==> config.mk <==
export PLATFORM = ihp-sg13g2
export DESIGN_NAME = memory_arbiter_flat
export DESIGN_NICKNAME = d
export VERILOG_FILES = /design/src/rtl/cpu_types_pkg.sv /design/src/rtl/memory_arbiter_if.sv /design/src/rtl/memory_arbiter_rr_picker.sv /design/src/rtl/memory_arbiter.sv /design/src/flat_wrapper.sv
export SDC_FILE = /design/constraint.sdc
export NUM_CORES = 1
export LEC_CHECK = 0
export ABC_AREA = 1
export BUFFER_PORTS_ARGS = -buffer_cell sg13g2_buf_2
export CAP_MARGIN = 30
export CORE_ASPECT_RATIO = 1.5
export CORE_MARGIN = 20
export CORE_UTILIZATION = 56
export CTS_BUF_LIST = sg13g2_buf_8 sg13g2_buf_16
export CTS_CLUSTER_SIZE = 4
export DETAILED_ROUTE_END_ITERATION = 16
export MAX_ROUTING_LAYER = Metal4
export PLACE_DENSITY = 0.93
export REMOVE_ABC_BUFFERS = 1
export SETUP_SLACK_MARGIN = 0.02
export SLEW_MARGIN = 20
export SYNTH_ARGS = -nofsm -noshare
export SYNTH_HDL_FRONTEND = slang
export SYNTH_SLANG_ARGS = --single-unit
==> constraint.sdc <==
create_clock -name CLK -period 8.8 [get_ports CLK]
set_input_delay 0.88 -clock CLK [delete_from_list [all_inputs] [get_ports CLK]]
set_output_delay 0.88 -clock CLK [all_outputs]
set_load 0.1 [all_outputs]
==> src/rtl/cpu_types_pkg.sv <==
// rtl/cpu_types_pkg.sv - shared CPU/RAM types and memory arbiter definitions
package cpu_types_pkg;

    typedef logic [31:0] word_t;

    typedef enum logic [1:0] {
        FREE,
        BUSY,
        ACCESS,
        ERROR
    } ramstate_t;

    typedef enum logic [1:0] {
        IDLE,
        ISSUE,
        RETRY
    } arb_state_t;

    typedef struct packed {
        logic isdata;
        logic core;
    } arb_src_t;

    localparam word_t ERR_WORD_DEF  = 32'hBAD1BAD1;
    localparam int    MAX_RETRY_DEF = 3;

endpackage

==> src/rtl/memory_arbiter_if.sv <==
// rtl/memory_arbiter_if.sv - cache-side request bus and RAM-side port of the memory arbiter
interface memory_arbiter_if #(
    parameter int NCORES = 2
);
    import cpu_types_pkg::*;

    logic [NCORES-1:0]  iREN;
    word_t [NCORES-1:0] iaddr;
    logic [NCORES-1:0]  dREN;
    logic [NCORES-1:0]  dWEN;
    word_t [NCORES-1:0] daddr;
    word_t [NCORES-1:0] dstore;
    logic [NCORES-1:0]  iwait;
    logic [NCORES-1:0]  dwait;
    word_t [NCORES-1:0] iload;
    word_t [NCORES-1:0] dload;
    logic               ramREN;
    logic               ramWEN;
    word_t              ramaddr;
    word_t              ramstore;
    word_t              ramload;
    ramstate_t          ramstate;
    logic               err;

    modport slave (
        input  iREN, iaddr, dREN, dWEN, daddr, dstore, ramload, ramstate,
        output iwait, dwait, iload, dload, ramREN, ramWEN, ramaddr, ramstore, err
    );

    modport master (
        output iREN, iaddr, dREN, dWEN, daddr, dstore, ramload, ramstate,
        input  iwait, dwait, iload, dload, ramREN, ramWEN, ramaddr, ramstore, err
    );

endinterface

==> src/rtl/memory_arbiter_rr_picker.sv <==
// rtl/memory_arbiter_rr_picker.sv - round-robin picker: first requester at or after ptr
module rr_picker #(
    parameter int NCORES = 2,
    parameter int PW     = (NCORES > 1) ? $clog2(NCORES) : 1
) (
    input  logic [NCORES-1:0] req_i,
    input  logic [PW-1:0]     ptr_i,
    output logic [NCORES-1:0] grant_o,
    output logic              valid_o
);

    logic [PW-1:0] idx;

    always_comb begin
        grant_o = '0;
        valid_o = 1'b0;
        idx     = ptr_i;
        for (int k = 0; k < NCORES; k++) begin
            idx = PW'((int'(ptr_i) + k) % NCORES);
            if (!valid_o && req_i[idx]) begin
                grant_o[idx] = 1'b1;
                valid_o      = 1'b1;
            end
        end
    end

endmodule

==> src/rtl/memory_arbiter.sv <==
// rtl/memory_arbiter.sv - shares one RAM port between the i/d caches of two cores
module memory_arbiter
    import cpu_types_pkg::*;
#(
    parameter int    NCORES    = 2,
    parameter int    MAX_RETRY = MAX_RETRY_DEF,
    parameter word_t ERR_WORD  = ERR_WORD_DEF
) (
    input logic             CLK,
    input logic             RST,
    memory_arbiter_if.slave bus
);

    localparam int            RW   = $clog2(MAX_RETRY + 1);
    localparam logic [RW-1:0] RMAX = RW'(MAX_RETRY);

    arb_state_t         state_q;
    arb_src_t           src_q;
    word_t              addr_q;
    word_t              store_q;
    logic               rw_q;
    logic               dptr_q;
    logic               iptr_q;
    logic               err_q;
    logic [RW-1:0]      retry_q;
    word_t [NCORES-1:0] iload_q;
    word_t [NCORES-1:0] dload_q;

    logic [NCORES-1:0] dreq;
    logic [NCORES-1:0] dgrant;
    logic [NCORES-1:0] igrant;
    logic              dvalid;
    logic              ivalid;
    logic              pick_core;
    logic              own_req;
    logic              forced;
    logic              complete;
    logic              deliver;
    word_t             ld_val;

    assign dreq = bus.dREN | bus.dWEN;

    rr_picker #(.NCORES(NCORES)) u_dpick (
        .req_i   (dreq),
        .ptr_i   (dptr_q),
        .grant_o (dgrant),
        .valid_o (dvalid)
    );

    rr_picker #(.NCORES(NCORES)) u_ipick (
        .req_i   (bus.iREN),
        .ptr_i   (iptr_q),
        .grant_o (igrant),
        .valid_o (ivalid)
    );

    // Data class wins outright; the grant of the winning class names the core.
    assign pick_core = dvalid ? |(dgrant >> 1) : |(igrant >> 1);

    // A withdrawn requester still lets the RAM access finish but gets no wait-low pulse.
    assign own_req  = src_q.isdata ? dreq[src_q.core] : bus.iREN[src_q.core];
    assign forced   = (state_q == RETRY) && (retry_q >= RMAX);
    assign complete = ((state_q == ISSUE) && (bus.ramstate == ACCESS)) || forced;
    assign deliver  = complete && own_req;
    assign ld_val   = forced ? ERR_WORD : bus.ramload;

    always_comb begin
        bus.iwait = '1;
        bus.dwait = '1;
        bus.iload = iload_q;
        bus.dload = dload_q;
        if (deliver) begin
            if (src_q.isdata) begin
                bus.dwait[src_q.core] = 1'b0;
                if (!rw_q) begin
                    bus.dload[src_q.core] = ld_val;
                end
            end else begin
                bus.iwait[src_q.core] = 1'b0;
                bus.iload[src_q.core] = ld_val;
            end
        end
    end

    assign bus.ramREN   = (state_q == ISSUE) && !rw_q;
    assign bus.ramWEN   = (state_q == ISSUE) && rw_q;
    assign bus.ramaddr  = addr_q;
    assign bus.ramstore = store_q;
    assign bus.err      = err_q;

    always_ff @(posedge CLK or posedge RST) begin
        if (RST) begin
            state_q <= IDLE;
            src_q   <= '0;
            addr_q  <= '0;
            store_q <= '0;
            rw_q    <= 1'b0;
            dptr_q  <= 1'b0;
            iptr_q  <= 1'b0;
            err_q   <= 1'b0;
            retry_q <= '0;
            iload_q <= '0;
            dload_q <= '0;
        end else begin
            if (complete) begin
                state_q <= IDLE;
                retry_q <= '0;
                if (src_q.isdata) begin
                    dptr_q <= ~src_q.core;
                end else begin
                    iptr_q <= ~src_q.core;
                end
                if (forced) begin
                    err_q <= 1'b1;
                end
            end else begin
                case (state_q)
                    IDLE: begin
                        if (dvalid || ivalid) begin
                            src_q   <= arb_src_t'{isdata: dvalid, core: pick_core};
                            state_q <= ISSUE;
                            if (dvalid) begin
                                addr_q  <= bus.daddr[pick_core];
                                store_q <= bus.dstore[pick_core];
                                rw_q    <= bus.dWEN[pick_core];
                            end else begin
                                addr_q  <= bus.iaddr[pick_core];
                                store_q <= '0;
                                rw_q    <= 1'b0;
                            end
                        end
                    end
                    ISSUE: begin
                        if (bus.ramstate == ERROR) begin
                            retry_q <= retry_q + RW'(1);
                            state_q <= RETRY;
                        end
                    end
                    RETRY:   state_q <= ISSUE;
                    default: state_q <= IDLE;
                endcase
            end

            if (deliver && !(src_q.isdata && rw_q)) begin
                if (src_q.isdata) begin
                    dload_q[src_q.core] <= ld_val;
                end else begin
                    iload_q[src_q.core] <= ld_val;
                end
            end
        end
    end

endmodule
==> src/flat_wrapper.sv <==
// flat-port wrapper written by rule: the top's interface ports become plain ports
module memory_arbiter_flat import cpu_types_pkg::*;
#(
    parameter int    NCORES    = 2,
    parameter int    MAX_RETRY = MAX_RETRY_DEF,
    parameter word_t ERR_WORD  = ERR_WORD_DEF
)
  (CLK, RST, bus_iREN, bus_iaddr, bus_dREN, bus_dWEN, bus_daddr, bus_dstore, bus_ramload, bus_ramstate, bus_iwait, bus_dwait, bus_iload, bus_dload, bus_ramREN, bus_ramWEN, bus_ramaddr, bus_ramstore, bus_err);
  memory_arbiter_if #(.NCORES(NCORES)) bus_i ();
  input logic CLK;
  input logic RST;
  input wire logic [$bits(bus_i.iREN)-1:0] bus_iREN;
  input wire logic [$bits(bus_i.iaddr)-1:0] bus_iaddr;
  input wire logic [$bits(bus_i.dREN)-1:0] bus_dREN;
  input wire logic [$bits(bus_i.dWEN)-1:0] bus_dWEN;
  input wire logic [$bits(bus_i.daddr)-1:0] bus_daddr;
  input wire logic [$bits(bus_i.dstore)-1:0] bus_dstore;
  input wire logic [$bits(bus_i.ramload)-1:0] bus_ramload;
  input wire logic [$bits(bus_i.ramstate)-1:0] bus_ramstate;
  output wire logic [$bits(bus_i.iwait)-1:0] bus_iwait;
  output wire logic [$bits(bus_i.dwait)-1:0] bus_dwait;
  output wire logic [$bits(bus_i.iload)-1:0] bus_iload;
  output wire logic [$bits(bus_i.dload)-1:0] bus_dload;
  output wire logic [$bits(bus_i.ramREN)-1:0] bus_ramREN;
  output wire logic [$bits(bus_i.ramWEN)-1:0] bus_ramWEN;
  output wire logic [$bits(bus_i.ramaddr)-1:0] bus_ramaddr;
  output wire logic [$bits(bus_i.ramstore)-1:0] bus_ramstore;
  output wire logic [$bits(bus_i.err)-1:0] bus_err;
  assign bus_i.iREN = bus_iREN;
  assign bus_i.iaddr = bus_iaddr;
  assign bus_i.dREN = bus_dREN;
  assign bus_i.dWEN = bus_dWEN;
  assign bus_i.daddr = bus_daddr;
  assign bus_i.dstore = bus_dstore;
  assign bus_i.ramload = bus_ramload;
  assign bus_i.ramstate = bus_ramstate;
  assign bus_iwait = bus_i.iwait;
  assign bus_dwait = bus_i.dwait;
  assign bus_iload = bus_i.iload;
  assign bus_dload = bus_i.dload;
  assign bus_ramREN = bus_i.ramREN;
  assign bus_ramWEN = bus_i.ramWEN;
  assign bus_ramaddr = bus_i.ramaddr;
  assign bus_ramstore = bus_i.ramstore;
  assign bus_err = bus_i.err;
  memory_arbiter #(.NCORES(NCORES), .MAX_RETRY(MAX_RETRY), .ERR_WORD(ERR_WORD)) u_core (.CLK(CLK), .RST(RST), .bus(bus_i));
endmodule
# Yosys cells after proc, flatten, opt, wreduce, memory -nomap -nowiden
# Index checks and enable logic that the tools add are counted.
[totals]
regBits = 202
latchBits = 0
ramBits = 0
mem_bits_ro = 0
inputBits = 234
output_inout_bits = 199
wordCells = 136
mem_count = 0
[op_classes]
n_addsub = 3
multipliers = 0
div = 0
n_lt_le_gt_ge = 12
n_eq_ne = 6
shifts = 0
n_mux = 64
n_bitwise = 7
reduce_logical = 30
[op_table]
columns = ["op", "n"]
rows = [
  ["32-bit 2-to-1 mux", 10],
  ["64-bit 2-to-1 mux", 5],
  ["64-bit bitwise mux", 2],
  ["32-bit demux with 1-bit select", 1],
  ["2-bit 2-to-1 mux", 14],
  ["1-bit 2-to-1 mux", 26],
  ["1-bit logical AND", 14],
  ["1-bit by 2-bit < comparator with 1-bit output, second input constant", 6],
  ["2-bit AND reduction", 6],
  ["2-bit == test, second input constant", 3],
  ["2-bit OR", 3],
  ["2-bit one-hot mux with 3 select lines", 1],
  ["1-bit demux with 1-bit select", 5],
  ["1-bit >= comparator, second input constant", 5],
  ["1-bit zero test", 4],
  ["2-bit nonzero test", 2],
  ["3-bit by 1-bit != test with 1-bit output, second input constant", 1],
  ["3-bit by 2-bit != test with 1-bit output, second input constant", 1],
  ["1-bit NOT", 3],
  ["3-bit AND reduction", 1],
  ["1-bit adder, second input constant", 2],
  ["2-bit by 1-bit adder with 2-bit output, second input constant", 1],
  ["2-bit by 1-bit == test with 1-bit output, second input constant", 1],
  ["2-bit >= comparator, second input constant", 1],
  ["other kinds (3)", 4],
]

# Longest topological paths before layout
# Gate-level depths: netlist (run 1).
[depth]
depth_word = 11
ltp_mapped = 13
mapped_depth_nobuf = 9

# Modules after synthesis
# Synthesis (run 1) repeated with hierarchy kept, for this count alone.
[hier_totals]
hier_cells = 1617
hier_area_um2 = 21925.2
[modules_own_cells]
columns = ["mod", "instances", "cells_per_inst", "area_each_um2", "seq_area_each_um2"]
rows = [
  ["memory_arbiter", 1, 1605, 21816.3, 9895.7],
  ["rr_picker", 2, 6, 54.4, 0.0],
]

# Least setup slack after synthesis (run 1)
# OpenSTA, ideal clock, no wires.
[synth_timing]
kind = "input port to output port"
start = "input port bus_dREN[0]"
end = "output port bus_iload[10]"
t_arrival_ps = 1957
t_required_ps = 7920
setup_slack_ps = 5963
stages = 11
path_cell_list = "nor2_2 > inv_4 > nand2_2 > nand2_1 > nand3_1 > buf_1 > nand2_2 > buf_8 > buf_8 > nand2b_2 > nand2_1"
[synth_via]
elab_chain_len = 6
[synth_lines]
columns = ["element", "line_no", "text"]
rows = [
  ["start: declaration", "flat_wrapper.sv:14", "input wire logic [$bits(bus_i.dREN)-1:0] bus_dREN;"],
  ["2-bit OR", "memory_arbiter.sv:41", "assign dreq = bus.dREN | bus.dWEN;"],
  ["1-bit 2-to-1 mux (not written as such) (2 in series)", "memory_arbiter.sv:61", "assign own_req = src_q.isdata ? dreq[src_q.core] : bus.iREN[src_q.core];"],
  ["1-bit 2-to-1 mux", "memory_arbiter.sv:61", ""],
  ["1-bit logical AND", "memory_arbiter.sv:64", "assign deliver = complete && own_req;"],
  ["64-bit 2-to-1 mux", "memory_arbiter.sv:72", "if (deliver) begin"],
  ["end: declaration", "flat_wrapper.sv:22", "output wire logic [$bits(bus_i.iload)-1:0] bus_iload;"],
]
# No other way between the ends. The select of a mux whose other input is x is not followed.

# Final worst setup path (run 1)
[layout_timing]
start = "input port bus_dWEN[1]"
end = "output port bus_iload[43]"
[layout_via]
elab_chain_len = 6
[layout_lines]
columns = ["element", "line_no", "text"]
rows = [
  ["start: declaration", "flat_wrapper.sv:15", "input wire logic [$bits(bus_i.dWEN)-1:0] bus_dWEN;"],
  ["2-bit OR", "memory_arbiter.sv:41", ""],
  ["1-bit 2-to-1 mux (not written as such) (2 in series)", "memory_arbiter.sv:61", ""],
  ["1-bit 2-to-1 mux", "memory_arbiter.sv:61", ""],
  ["1-bit logical AND", "memory_arbiter.sv:64", ""],
  ["64-bit 2-to-1 mux", "memory_arbiter.sv:72", ""],
]
# No other way between the ends. The select of a mux whose other input is x is not followed.

==> impl_summary.md, run 1 <==
Route
The number of vias per cell after detailed routing is between 6 and 7. The residual antenna-violating net count after detailed routing is 0. Dividing the detail-routed wire length by the instance count gives 29.4 µm.

For this run, design rule violations remaining after detail routing come to 0. The number of detailed-routing iterations run before antenna repair is 5. The total via count in the routed design is 12400.

The routed design has 59200 µm of wire. The number of DRC markers in iteration 0 is ~840.

Clock network
After clock tree synthesis, the clock-pin slew on the worst setup and hold paths is ~20 ps. Once the clock tree was built, the setup fixing pass inserted 0 buffers. The total number of H-tree levels is 3. The root buffer cell is sg13g2_buf_8. The TritonCTS clock tree is done. The clock insertion delay at the later pin of the skew report is 320 ps. The number of buffers created by CTS is 60. The buffer levels on the longest clock path is 3. Once the clock tree was built, the resizer swapped 0 gates to a different size. The number of hold-repair buffers added at the cts stage is 0.

The total clock sinks is between 200 and 250.

Synth
The synthesized-area fraction occupied by xor and xnor cells is 0%. The area share of the leading cell type in the synthesized netlist is 47.1%. The cell taking the most area after synthesis is sg13g2_dfrbpq_1. The count of state elements after synthesis is 202.

The cell area after synthesis is 21000 µm². Dividing the synthesized area by the synthesized cell count gives 14.4 µm². The number of instances in the synthesized netlist is between 1000 and 1500. By area, the combinational part of the netlist is dominated by simple AND/OR/NAND/NOR gates. The share of synthesized cell area in and, or, nand and nor gates is 39.1%.

The netlist uses 24 different library cells. After synthesis, the cell types taking the most area are sg13g2_dfrbpq_1, sg13g2_nand2_1, sg13g2_nand3_1. The number of warnings printed during yosys synthesis is 1. The sequential share of the synthesized area is 47.1%. The post-synthesis mux area share is 0%. The synthesized netlist devotes 6.11% of its cell area to compound gates.

Timing
Setup repair after global routing left no endpoint under its margin. The timing-limited maximum frequency is 258 MHz. The number of max-fanout violations in the final report is 0. The worst clock skew is 10.9 ps. At the pin with the least slew margin, the transition time is 465 ps. After layout, the worst path uses 44.0% of the clock period. The relative slew slack is ~81%. The post-layout minimum cycle time is 3870 ps.

The number of hold-slack violations in the final timing report is 0. The number of slew-limit violations in the final report is 0. The setup TNS is 0 ps. Setup violations remaining at the end of the flow were counted as 0.

Job
The reported max-cap violation count is 0.

GRT
The number of antenna violations at the first check in global routing is 0. The first global-routing pass estimated 88500 µm of wire. Entering global routing, the biggest net connects 9 pins. The via count of the first global-routing pass came to 12200. The total congestion overflow is 0.

The all-layer global routing usage is 19.3%.

Worst hold path
The worst hold-check path type is reg -> reg.

Die
The horizontal die dimension is 198 µm. The initial utilization of the core area, before any placement, comes to 56.8%. The total area inside the core boundary comes to 37000 µm². After floorplanning, the core was divided into 62 placement rows. The die footprint is 55000 µm². During I/O placement, the number of pins put on the boundary was 433.

The die is between 200 and 300 µm tall. Tap insertion was completed with 0 tapcells.

Critical path
At the worst endpoint, the required time is roughly 8000 ps. The type of origin of the critical path is an input pin. The highest net fanout along the worst path is 8.

The kind of end point of the critical path is an output pin. The kind of critical path is in -> out. The critical path data arrival time is ~3000 ps.

Final layout
Fill cells in the final layout number 1530. The synthesis-to-layout area growth is 30.8%. The top cell types in the final layout, fill and taps aside, are sg13g2_nand2_1, sg13g2_buf_2, sg13g2_nand3_1.

The most frequent standard cell in the layout excluding fill and tap cells is sg13g2_nand2_1. The number of nets at the end of the flow is 2245. In the final layout, the share of cells above drive strength 1 is 27.4%. Once layout is complete, the cells apart from fillers number 2015. The antenna diode count is 0.

Pwr
The leakage power summed over all cells is 844 nW. IR analysis of the VDD net gives a maximum drop of 5480 µV. The overall power after layout is 6.26 mW.

The total power per unit cell area is approximately 230 nW/µm².

Status
The flow ran to the end, and the final reports show no timing, DRC or antenna violations.

Placed design
The sum of net half-perimeters after detailed placement is about 47000 µm. The count of buffers inserted at the top-level ports is 432. The number of cells after detailed placement is 1949. Routability-driven placement finished with a final weighted congestion of 0.855.
==> registers in the layout, summed over array words and instances, names as in the netlist <==
| name | count |
|---|---|
| u_core.dload_q | 64 |
| u_core.iload_q | 64 |
| u_core.bus.ramaddr | 32 |
| u_core.bus.ramstore | 32 |
| u_core.retry_q | 2 |
| u_core.src_q | 2 |
| u_core.state_q | 2 |
| u_core.bus.err | 1 |
| u_core.dptr_q | 1 |
| u_core.iptr_q | 1 |
| u_core.rw_q | 1 |
==> kinds of logic (layout without fill, tap and decap cells) <==
group                  count (synthesis)  count (layout)
AO/OA/AOI/OAI                        141             141
buffers and inverters                136             693
flip-flops                           202             202
AND/OR/NAND/NOR                      979             979
==> synthesized netlist by cell type <==
master and instances:
sg13g2_buf_2 30, sg13g2_nand3_1 263, sg13g2_nand4_1 1, sg13g2_a21oi_1 69, sg13g2_a21o_1 1, sg13g2_inv_16 1, sg13g2_nor2_2 6, sg13g2_buf_1 36
sg13g2_nor3_2 1, sg13g2_dfrbpq_1 202, sg13g2_nand2b_2 38, sg13g2_nor3_1 3, sg13g2_nand2b_1 77, sg13g2_nand2_1 462, sg13g2_a22oi_1 1, sg13g2_o21ai_1 70
sg13g2_inv_1 15, sg13g2_inv_4 3, sg13g2_buf_4 28, sg13g2_buf_8 23, sg13g2_nor2_1 40, sg13g2_and3_1 1, sg13g2_nand2_2 6, sg13g2_nor2b_1 81
==> power breakdown <==
| group | switching [mW] | internal [mW] |
|---|---|---|
| logic | 2.27 | 0.661 |
| registers | 0.128 | 1.84 |
| clock network | 0.370 | 0.990 |
==> per-stage QoR <==
step | hold WS, ps | util (%) | area (µm²) | setup slack [ps]
after floorplan | 269 | - | 19500 | 3490
after global placement | 274 | 66.8 | 24700 | 4990
after detailed placement | 280 | 66.8 | 24700 | 4920
after CTS | 287 | 74.3 | 27500 | 4910
after global routing | 295 | 74.3 | 27500 | 4710
final | 286 | 74.3 | 27500 | 4930
==> path summary, 6_finish.rpt <==
check / start / end / slack (ps) / cells past startpoint
setup / recovery: bus_dWEN[1] / bus_iload[43] / 4930 / 14
hold / removal: u_core.bus.ramstore[7] / u_core.bus.ramstore[7] / 290 / 2
setup reg to reg: u_core.state_q[0] / u_core.iload_q[43] / 6480 / 12
hold reg to reg: u_core.bus.ramstore[7] / u_core.bus.ramstore[7] / 290 / 2
max in group asynchronous: RST / u_core.dload_q[10] / 6440 / 8
min in group asynchronous: RST / u_core.bus.ramstore[15] / 920 / 2
==> cell type report <==
type	count	area [µm²]	share of cell area [%]
Inverter	19	149	0.541
Clock buffer	65	2750	10.0
Timing Repair Buffer	608	5200	18.9
Sequential cell	202	9900	36.0
Clock inverter	1	7.26	0.0264
Multi-Input combinational cell	1120	9500	34.5
==> worst max-delay path, cell delays in order <==
cell,delay [ps]
sg13g2_buf_2,70
sg13g2_nor2_1,60
sg13g2_nor2_1,100
sg13g2_inv_1,80
sg13g2_nand2_1,50
sg13g2_nand3_1,270
sg13g2_nand2_2,160
sg13g2_buf_1,250
sg13g2_buf_1,220
sg13g2_buf_1,230
sg13g2_buf_1,230
sg13g2_nand2b_1,110
sg13g2_nand2_1,50
sg13g2_buf_2,220
==> routing by layer <==
metal | up-vias | routed length [µm] | track usage, %
Metal1 | 6021 | - | -
Metal2 | 5755 | 28500 | 34.5
Metal3 | 652 | 26600 | 21.7
Metal4 | 0 | 4100 | 1.13
Metal5 | - | 0 | -
Note: power is estimated with default switching activity, not from simulation.
==> run 2: changes to the inputs <==
--- a/config.mk
+++ b/config.mk
@@ -10,12 +10,12 @@
 export CAP_MARGIN = 30
 export CORE_ASPECT_RATIO = 1.5
 export CORE_MARGIN = 20
-export CORE_UTILIZATION = 56
+export CORE_UTILIZATION = 47
 export CTS_BUF_LIST = sg13g2_buf_8 sg13g2_buf_16
 export CTS_CLUSTER_SIZE = 4
 export DETAILED_ROUTE_END_ITERATION = 16
 export MAX_ROUTING_LAYER = Metal4
-export PLACE_DENSITY = 0.93
+export PLACE_DENSITY = 0.83
 export REMOVE_ABC_BUFFERS = 1
 export SETUP_SLACK_MARGIN = 0.02
 export SLEW_MARGIN = 20
==> constraint.sdc (replaced) <==
create_clock -name CLK -period 3.49 [get_ports CLK]
set_input_delay 0.349 -clock CLK [delete_from_list [all_inputs] [get_ports CLK]]
set_output_delay 0.349 -clock CLK [all_outputs]
set_load 0.1 [all_outputs]
==> run 2 against run 1 <==
Effect of this change: critical path depth fell by 4; sequential power rose to 2.5 times the previous value; worst hold slack got worse by 88 ps; clock power rose to 2.5 times the previous value; final cell count rose by 0.55%; non-clock buffer count rose by 11; register-to-register slack got worse by 5000 ps; sequential share of layout area fell by 0.13 points; first-iteration DRC count rose by 7.1%; largest cell class unchanged; highest routed layer unchanged.
==> impl_summary.md, run 2 (synthesis gave the netlist of run 1 again) <==
Pwr
The internal power of the cells is 8.82 mW (+150%). The leakage power summed over all cells was 1220 nW (+45%). The clock share of power is 21.7% (about the same).

The switching power as a share of total power is 44.1% (-0.080 points). The maximum resistive drop on vdd came to 12300 µV (+120%). The overall power after layout is 15.8 mW (+150%).

The share of total power in combinational logic is 46.9% (about the same). The register share of total power is 31.4% (about the same). The switching power is 6.97 mW (+150%). The total power per unit cell area is 572 nW/µm² (+150%).

Critical path
The biggest cell delay along the critical path is 470 ps (+200 ps). The worst setup path is launched from a flip-flop. STA classifies the critical path endpoint as an output pin. The cell with the biggest individual delay on the critical path is sg13g2_nand3_1.

The critical path data arrival time came to 2410 ps (-580 ps). The register-to-register setup slack was 1490 ps (-4990 ps). The cell count of the worst reg-to-reg path is 9 (-3). The required time of the worst setup path is 3140 ps (-4780 ps). The highest net fanout along the worst path came to 8 (unchanged).

The endpoint identified for the worst register-to-register timing path is u_core.dload_q[21]. The startpoint identified for the worst register-to-register timing path is u_core.state_q[0]. The kind of critical path is reg -> out. The cell that appears most often on the critical path is sg13g2_buf_1. The origin of the worst setup path is u_core.state_q[0]. The signal on the critical path passes through inv_16 > nand4_1 > buf_1 > a21oi_1 > nand3_1 > buf_1 > buf_1 > nand2_1 > nand2_1 > buf_2. The timing endpoint of the critical path is bus_dload[21].

Clock network
The clock insertion delay at the later pin of the skew report is 330 ps (about the same). The post-cts sizing count came to 0 (unchanged). The buffer levels on the longest clock path is 3 (unchanged).

The number of hold-repair buffers added at the cts stage is 0 (unchanged). The total number of H-tree levels is 3 (unchanged). The total clock sinks is 202 (unchanged). The root buffer cell is sg13g2_buf_8. The clock-pin slew reported for the worst setup and hold paths after clock tree synthesis is 20 ps (about the same). The number of buffers created by CTS was 60 (unchanged).

The number of buffers added for setup after CTS is 0 (unchanged). The TritonCTS clock tree is done.

Die
The initial core utilization is 48.2% (-8.6 points). The top-level port count was 433 (unchanged). The die footprint is 63600 µm² (+16%). The overall die height came to 299 µm (+7.8%).

The row count was 67 (+8.1%). The total core area came to 43600 µm² (+18%). The horizontal die dimension was 213 µm (+7.3%). The number of well-tap cells placed is 0 (unchanged).

Route
The number of detailed-routing iterations run before antenna repair is 5 (unchanged). The number of vias per cell after detailed routing is 6.02 (-2.3%). The residual DRC count was 0 (unchanged). The number of DRC markers in iteration 0 came to 895 (+7.1%).

The total via count in the routed design is 12200 (-1.8%). The detailed-route wire length is 60100 µm (+1.5%). The residual antenna-violating net count after detailed routing came to 0 (unchanged). The final routed wire length divided by cell count is 29.7 µm (+0.97%).

Final layout
The post-route non-filler standard cell count is 2026 (+0.55%). The most frequent standard cell in the layout excluding fill and tap cells is sg13g2_nand2_1. The number of fillers in the final layout was 2212 (+45%). The synthesis-to-layout area growth is 31.3%.

The layout cell share with drive strength beyond 1 was 27.4% (about the same). The largest registers in the layout are u_core.dload_q (64), u_core.iload_q (64). In the layout the commonest cells are sg13g2_nand2_1, sg13g2_buf_2, sg13g2_nand3_1. The number of nets at the end of the flow is 2256 (+0.49%). The antenna diode count is 0 (unchanged). The final instance area is 27600 µm² (+0.36%).

Worst hold path
In this run the worst hold path is classified as in -> reg. In this run the most critical hold path is launched from bus_ramstate[0].

Timing
The number of max-fanout violations in the final report is 0 (unchanged). The slew of the pin with the lowest slew margin is 595 ps (+130 ps). The relative slew slack was 76.3% (-5.2 points). The number of hold-slack violations in the final timing report is 0 (unchanged).

The worst clock skew is 10.5 ps (-0.377 ps). The smallest clock period supported by the final layout is computed as approximately 2800 ps. Timing would allow up to 362 MHz.

The setup-violating endpoint count in the final report is 0 (unchanged). Setup repair after global routing left no endpoint under its margin. The number of slew-limit violations in the final report was 0 (unchanged). Of the available clock period, the critical path in the final layout requires 79.1%. The setup TNS came to 0 ps (unchanged).

GRT
The all-layer global routing usage is 17.0% (-2.4 points). The most heavily used metal layer in global routing is Metal2. The maximum number of pins on one net before global-route repair is 9 (unchanged).

The fraction of Metal2 tracks used by global routing is 29.2% (-5.4 points). The total congestion overflow was 0 (unchanged). The number of antenna violations at the first check in global routing is 0 (unchanged). The first-pass GRT wire length is 88200 µm (-0.34%). The Metal4 routing resource usage after global routing is 0.696% (-0.44 points). The via count of the first global-routing pass is 12200 (-0.11%). The Metal3 usage in global routing was 20.2% (-1.6 points).

Job
The reported max-cap violation count was 0 (unchanged).

Placed design
The final weighted congestion in routability-driven placement is 0.847 (-0.95%). The count of buffers inserted at the top-level ports is 432 (unchanged). The sum of net half-perimeters after detailed placement was 48900 µm (+5.1%). The number of cells after detailed placement is 1960 (+0.56%). The placement-stage cell area is 24800 µm² (+0.40%).

Status
The flow ran to the end, and the final reports show no timing, DRC or antenna violations.
run 2: layout make-up:
| cell class | instances | area, µm² | share of cell area (%) |
|---|---|---|---|
| sequential | 202 | 9900 | 35.9 |
| multi-input combinational | 1120 | 9500 | 34.4 |
| timing repair buffer | 619 | 5300 | 19.2 |
| clock buffer | 65 | 2750 | 9.97 |
| inverter | 19 | 149 | 0.539 |
| clock inverter | 1 | 7.26 | 0.0263 |
run 2: worst min-delay path by stage:
| stage | end | slack, ps | cells past startpoint |
|---|---|---|---|
| after CTS | u_core.state_q[1] | 170 | 3 |
| after floorplan | u_core.iptr_q | 270 | 2 |
| after global routing | u_core.state_q[1] | 170 | 3 |
| after detailed placement | u_core.bus.err | 280 | 1 |
| final | u_core.state_q[1] | 200 | 3 |
| after global placement | u_core.bus.ramstore[7] | 280 | 2 |
run 2: power by group through the flow:
stage | Sequential (mW) | Combinational, mW | Clock (mW)
final | 4.96 | 7.41 | 3.42
after global routing | 5.02 | 7.77 | 3.53
after CTS | 4.96 | 7.41 | 3.44
after detailed placement | 4.97 | 7.37 | 0
after global placement | 4.94 | 7.28 | 0
after floorplan | 6.17 | 4.41 | 0
run 2: worst max-delay path: cells and delay by family (launching register included):
kind	cells	cell delay (ps)
AOI/OAI and AO/OA	1	130
and+or+nand+nor	4	750
buffers and inverters	5	910
DFF	1	280
run 2: through the flow:
stage / setup slack, ps / hold WS, ps / util [%]
after floorplan: -1290 / 269 / -
after global placement: 1050 / 278 / 56.9
after detailed placement: 993 / 277 / 56.9
after CTS: 694 / 168 / 63.2
after global routing: 495 / 174 / 63.2
final: 728 / 198 / 63.2
run 2: routing by layer:
metal	vias to the layer above	wire length (µm)	share of wire, %
Metal5	-	0	0
Metal3	509	28500	47
Metal2	5651	28300	47
Metal1	6044	-	-
Metal4	0	3370	5.6
==> run 3: changes to the inputs <==
--- a/config.mk
+++ b/config.mk
@@ -5,12 +5,12 @@
 export SDC_FILE = /design/constraint.sdc
 export NUM_CORES = 1
 export LEC_CHECK = 0
-export ABC_AREA = 1
+export ABC_AREA = 0
 export BUFFER_PORTS_ARGS = -buffer_cell sg13g2_buf_2
 export CAP_MARGIN = 30
 export CORE_ASPECT_RATIO = 1.5
 export CORE_MARGIN = 20
-export CORE_UTILIZATION = 47
+export CORE_UTILIZATION = 45
 export CTS_BUF_LIST = sg13g2_buf_8 sg13g2_buf_16
 export CTS_CLUSTER_SIZE = 4
 export DETAILED_ROUTE_END_ITERATION = 16
==> constraint.sdc (replaced) <==
create_clock -name CLK -period 2.5 [get_ports CLK]
set_input_delay 0.25 -clock CLK [delete_from_list [all_inputs] [get_ports CLK]]
set_output_delay 0.25 -clock CLK [all_outputs]
set_load 0.1 [all_outputs]
==> run 3 against run 2 <==
Effect of this change: sequential share of layout area is 3.1 points higher; clock skew is 3.0 ps lower; via count is 21% lower; non-clock buffer count is 26 lower; total power is 27% higher; critical path type unchanged; critical endpoint is now bus_iload[11]; largest power group unchanged.
==> impl_summary.md, run 3 <==
Pwr
The maximum resistive drop on vdd was 28600 µV (+130%). The total power per unit cell area is 787 nW/µm² (+38%). The leakage power summed over all cells is 1080 nW (-11%). The overall power after layout came to 20.0 mW (+27%).

Route
The routed length on Metal4 was 1620 µm (-52%). The residual DRC count is 0 (unchanged). The final routed wire length divided by cell count was 32.5 µm (+9.4%).

The total via count in the routed design was 9628 (-21%). The number of detailed-routing iterations run before antenna repair is 4 (-1). The detailed-route wire length is 50900 µm (-15%). The detailed-routing wirelength on Metal2 is 25800 µm (-8.7%). The number of DRC markers in iteration 0 is 505 (-44%). The number of vias per cell after detailed routing was 6.14 (+1.9%). The Metal3 routed wirelength was 23500 µm (-18%). The residual antenna-violating net count after detailed routing is 0 (unchanged).

Timing
Derived from the worst setup path, the maximum achievable clock frequency is 420 MHz. The number of hold-slack violations in the final timing report was 0 (unchanged). The slew of the pin with the lowest slew margin is 367 ps (-227 ps). The number of max-fanout violations in the final report is 0 (unchanged). The relative slew slack is 85.4% (+9.1 points). The worst clock skew came to 7.54 ps (-2.97 ps). The post-layout minimum cycle time is about 2400 ps. The share of the clock period used by the worst path after layout is 95.2%. The setup-violating endpoint count in the final report came to 0 (unchanged). The number of slew-limit violations in the final report came to 0 (unchanged). Setup repair after global routing could not meet its margin everywhere.

Synth
The number of warnings printed during yosys synthesis is 1 (unchanged). The commonest cells after synthesis are sg13g2_o21ai_1, sg13g2_dfrbpq_1, sg13g2_nand2_1. The unique cell type count in the Yosys netlist is 27 (+13%). sg13g2_dfrbpq_1 takes more of the synthesized area than any other cell. After synthesis, the cell types taking the most area are sg13g2_dfrbpq_1, sg13g2_o21ai_1, sg13g2_nand2_1. The dominant register cell in the synthesized netlist is sg13g2_dfrbpq_1. The cell area after synthesis is 17600 µm² (-16%). The most frequently used cell type in the post-synthesis netlist is sg13g2_o21ai_1. The sequential share of the synthesized area was 56.1% (+9.1 points). The number of instances in the synthesized netlist is 996 (-32%). The area share of the leading cell type in the synthesized netlist is 56.1% (+9.1 points). The average size of a mapped cell is 17.7 µm² (+23%).

The count of state elements after synthesis is 202 (unchanged).

Clock network
The root buffer cell is sg13g2_buf_8. The buffer levels on the longest clock path is 3 (unchanged). The number of buffers created by CTS is 60 (unchanged). The clock-pin slew reported for the worst setup and hold paths after clock tree synthesis came to 20 ps (about the same). TritonCTS built the clock tree. The clock insertion delay at the later pin of the skew report was 320 ps (about the same). The number of hold-repair buffers added at the cts stage is 0 (unchanged). The total clock sinks is 202 (unchanged). The total number of H-tree levels is 3 (unchanged).

Die
The overall die height came to 282 µm (-5.5%). The total core area is 38400 µm² (-12%). The horizontal die dimension came to 202 µm (-5.2%).

The top-level port count is 433 (unchanged). The number of well-tap cells placed is 0 (unchanged). The row count is 63 (-6.0%). The die footprint is 56900 µm² (-10%). The initial core utilization is 45.9% (-2.3 points).

Job
The reported max-cap violation count is 0 (unchanged).

Critical path
STA classifies the critical path startpoint as a flip-flop. The biggest cell delay along the critical path was 340 ps (-130 ps). The kind of critical path is reg -> out. The required time of the worst setup path came to 2250 ps (-890 ps).

The signal on the critical path passes through nor2b_2 > a22oi_1 > or4_2 > buf_1 > buf_1 > buf_2 > nand2_1 > o21ai_1 > buf_2. The cell with the biggest individual delay on the critical path is sg13g2_or4_2. The kind of end point of the critical path is an output pin. The critical path data arrival time is 2130 ps (-280 ps).

The highest net fanout along the worst path is 8 (unchanged).

Final layout
The most frequent standard cell in the layout excluding fill and tap cells is sg13g2_buf_2. The top cell types in the final layout, fill and taps aside, are sg13g2_buf_2, sg13g2_o21ai_1, sg13g2_dfrbpq_1. The number of nets at the end of the flow is 1799 (-20%). The antenna diode count came to 0 (unchanged). The largest registers in the layout are u_core.dload_q (64), u_core.iload_q (64).

The layout cell share with drive strength beyond 1 was 33.0% (+5.6 points). Relative to the synthesized area, the layout overhead comes to 44.0%. The final instance area came to 25400 µm² (-8.0%). The post-route non-filler standard cell count is 1569 (-23%).

GRT
The first-pass GRT wire length came to 75000 µm (-15%). The total congestion overflow is 0 (unchanged). The number of antenna violations at the first check in global routing is 0 (unchanged). The maximum number of pins on one net before global-route repair was 9 (unchanged).

The via count of the first global-routing pass came to 9911 (-19%). The all-layer global routing usage is 15.9% (-1.0 points).

Worst hold path
In this run the worst hold path is classified as in -> reg.

Placed design
The number of cells after detailed placement is 1502 (-23%). The sum of net half-perimeters after detailed placement came to 39900 µm (-18%). The count of buffers inserted at the top-level ports came to 432 (unchanged). The final weighted congestion in routability-driven placement came to 0.819 (-3.3%).

The placement-stage cell area is 22600 µm² (-8.9%).

Status
The flow ran to the end, and the final reports show no timing, DRC or antenna violations.
run 3: worst paths after layout:
path                                        start                     end  slack [ps]  cells after the start
min in group asynchronous                     RST      u_core.dload_q[49]         370                      2
max in group asynchronous                     RST      u_core.iload_q[60]        1360                      5
max                             u_core.state_q[0]           bus_iload[11]         120                      9
min reg2reg                u_core.bus.ramaddr[28]  u_core.bus.ramaddr[28]         280                      2
min                                 bus_daddr[49]  u_core.bus.ramaddr[17]         160                      3
max reg2reg                     u_core.state_q[0]      u_core.dload_q[22]         730                      6
run 3: cells by family (layout without fill, tap and decap cells):
family / after synthesis / in the layout / synth area share, %
muxes: 36 / 36 / 3.70
and+or+nand+nor: 296 / 296 / 13.5
buffers and inverters: 128 / 701 / 7.78
AOI/OAI and AO/OA: 334 / 334 / 18.9
DFF: 202 / 202 / 56.1
run 3: report_power, final:
part / total (mW) / switching [mW] / internal, mW
logic: 8.61 / 6.49 / 2.12
clock network: 4.76 / 1.27 / 3.48
registers: 6.60 / 0.354 / 6.25
total: 20.0 / 8.12 / 11.9
run 3: what timing repair did:
action,4_1_cts,5_1_grt
resized for setup,0,1
setup buffers,0,1
endpoints found under the setup margin,0,3
run 3: per-stage QoR:
| step | hold WS, ps | setup WS (ps) | setup TNS, ps | util, % |
|---|---|---|---|---|
| 2_1_floorplan | 266 | -1380 | -372070 | - |
| 3_3_place_gp | 272 | 516 | 0 | 58.9 |
| 3_5_place_dp | 279 | 472 | 0 | 58.9 |
| 4_1_cts | 139 | 111 | 0 | 66.1 |
| 5_1_grt | 128 | -4.76 | -4.76 | 66.1 |
| 6_report | 157 | 120 | 0 | 66.1 |
run 3: worst max-delay path, delay by kind of cell (launching register included):
family	cells	cell delay, ps
compound gates	2	230
buf+inv	4	720
flops	1	240
simple gates	3	610
run 3: layout make-up:
type	instances	area [µm²]
clock buffer	65	2750
clock inverter	1	7.26
fill	1719	13000
inverter	42	229
multi-input combinational	666	6370
sequential	202	9900
timing repair buffer	593	6140
run 3: layer usage:
metal	track usage (%)	up-vias	part of all wire, %
Metal1	-	4764	-
Metal2	27.7	4614	51
Metal3	18.9	250	46
Metal4	0.332	0	3.2
Metal5	-	-	0
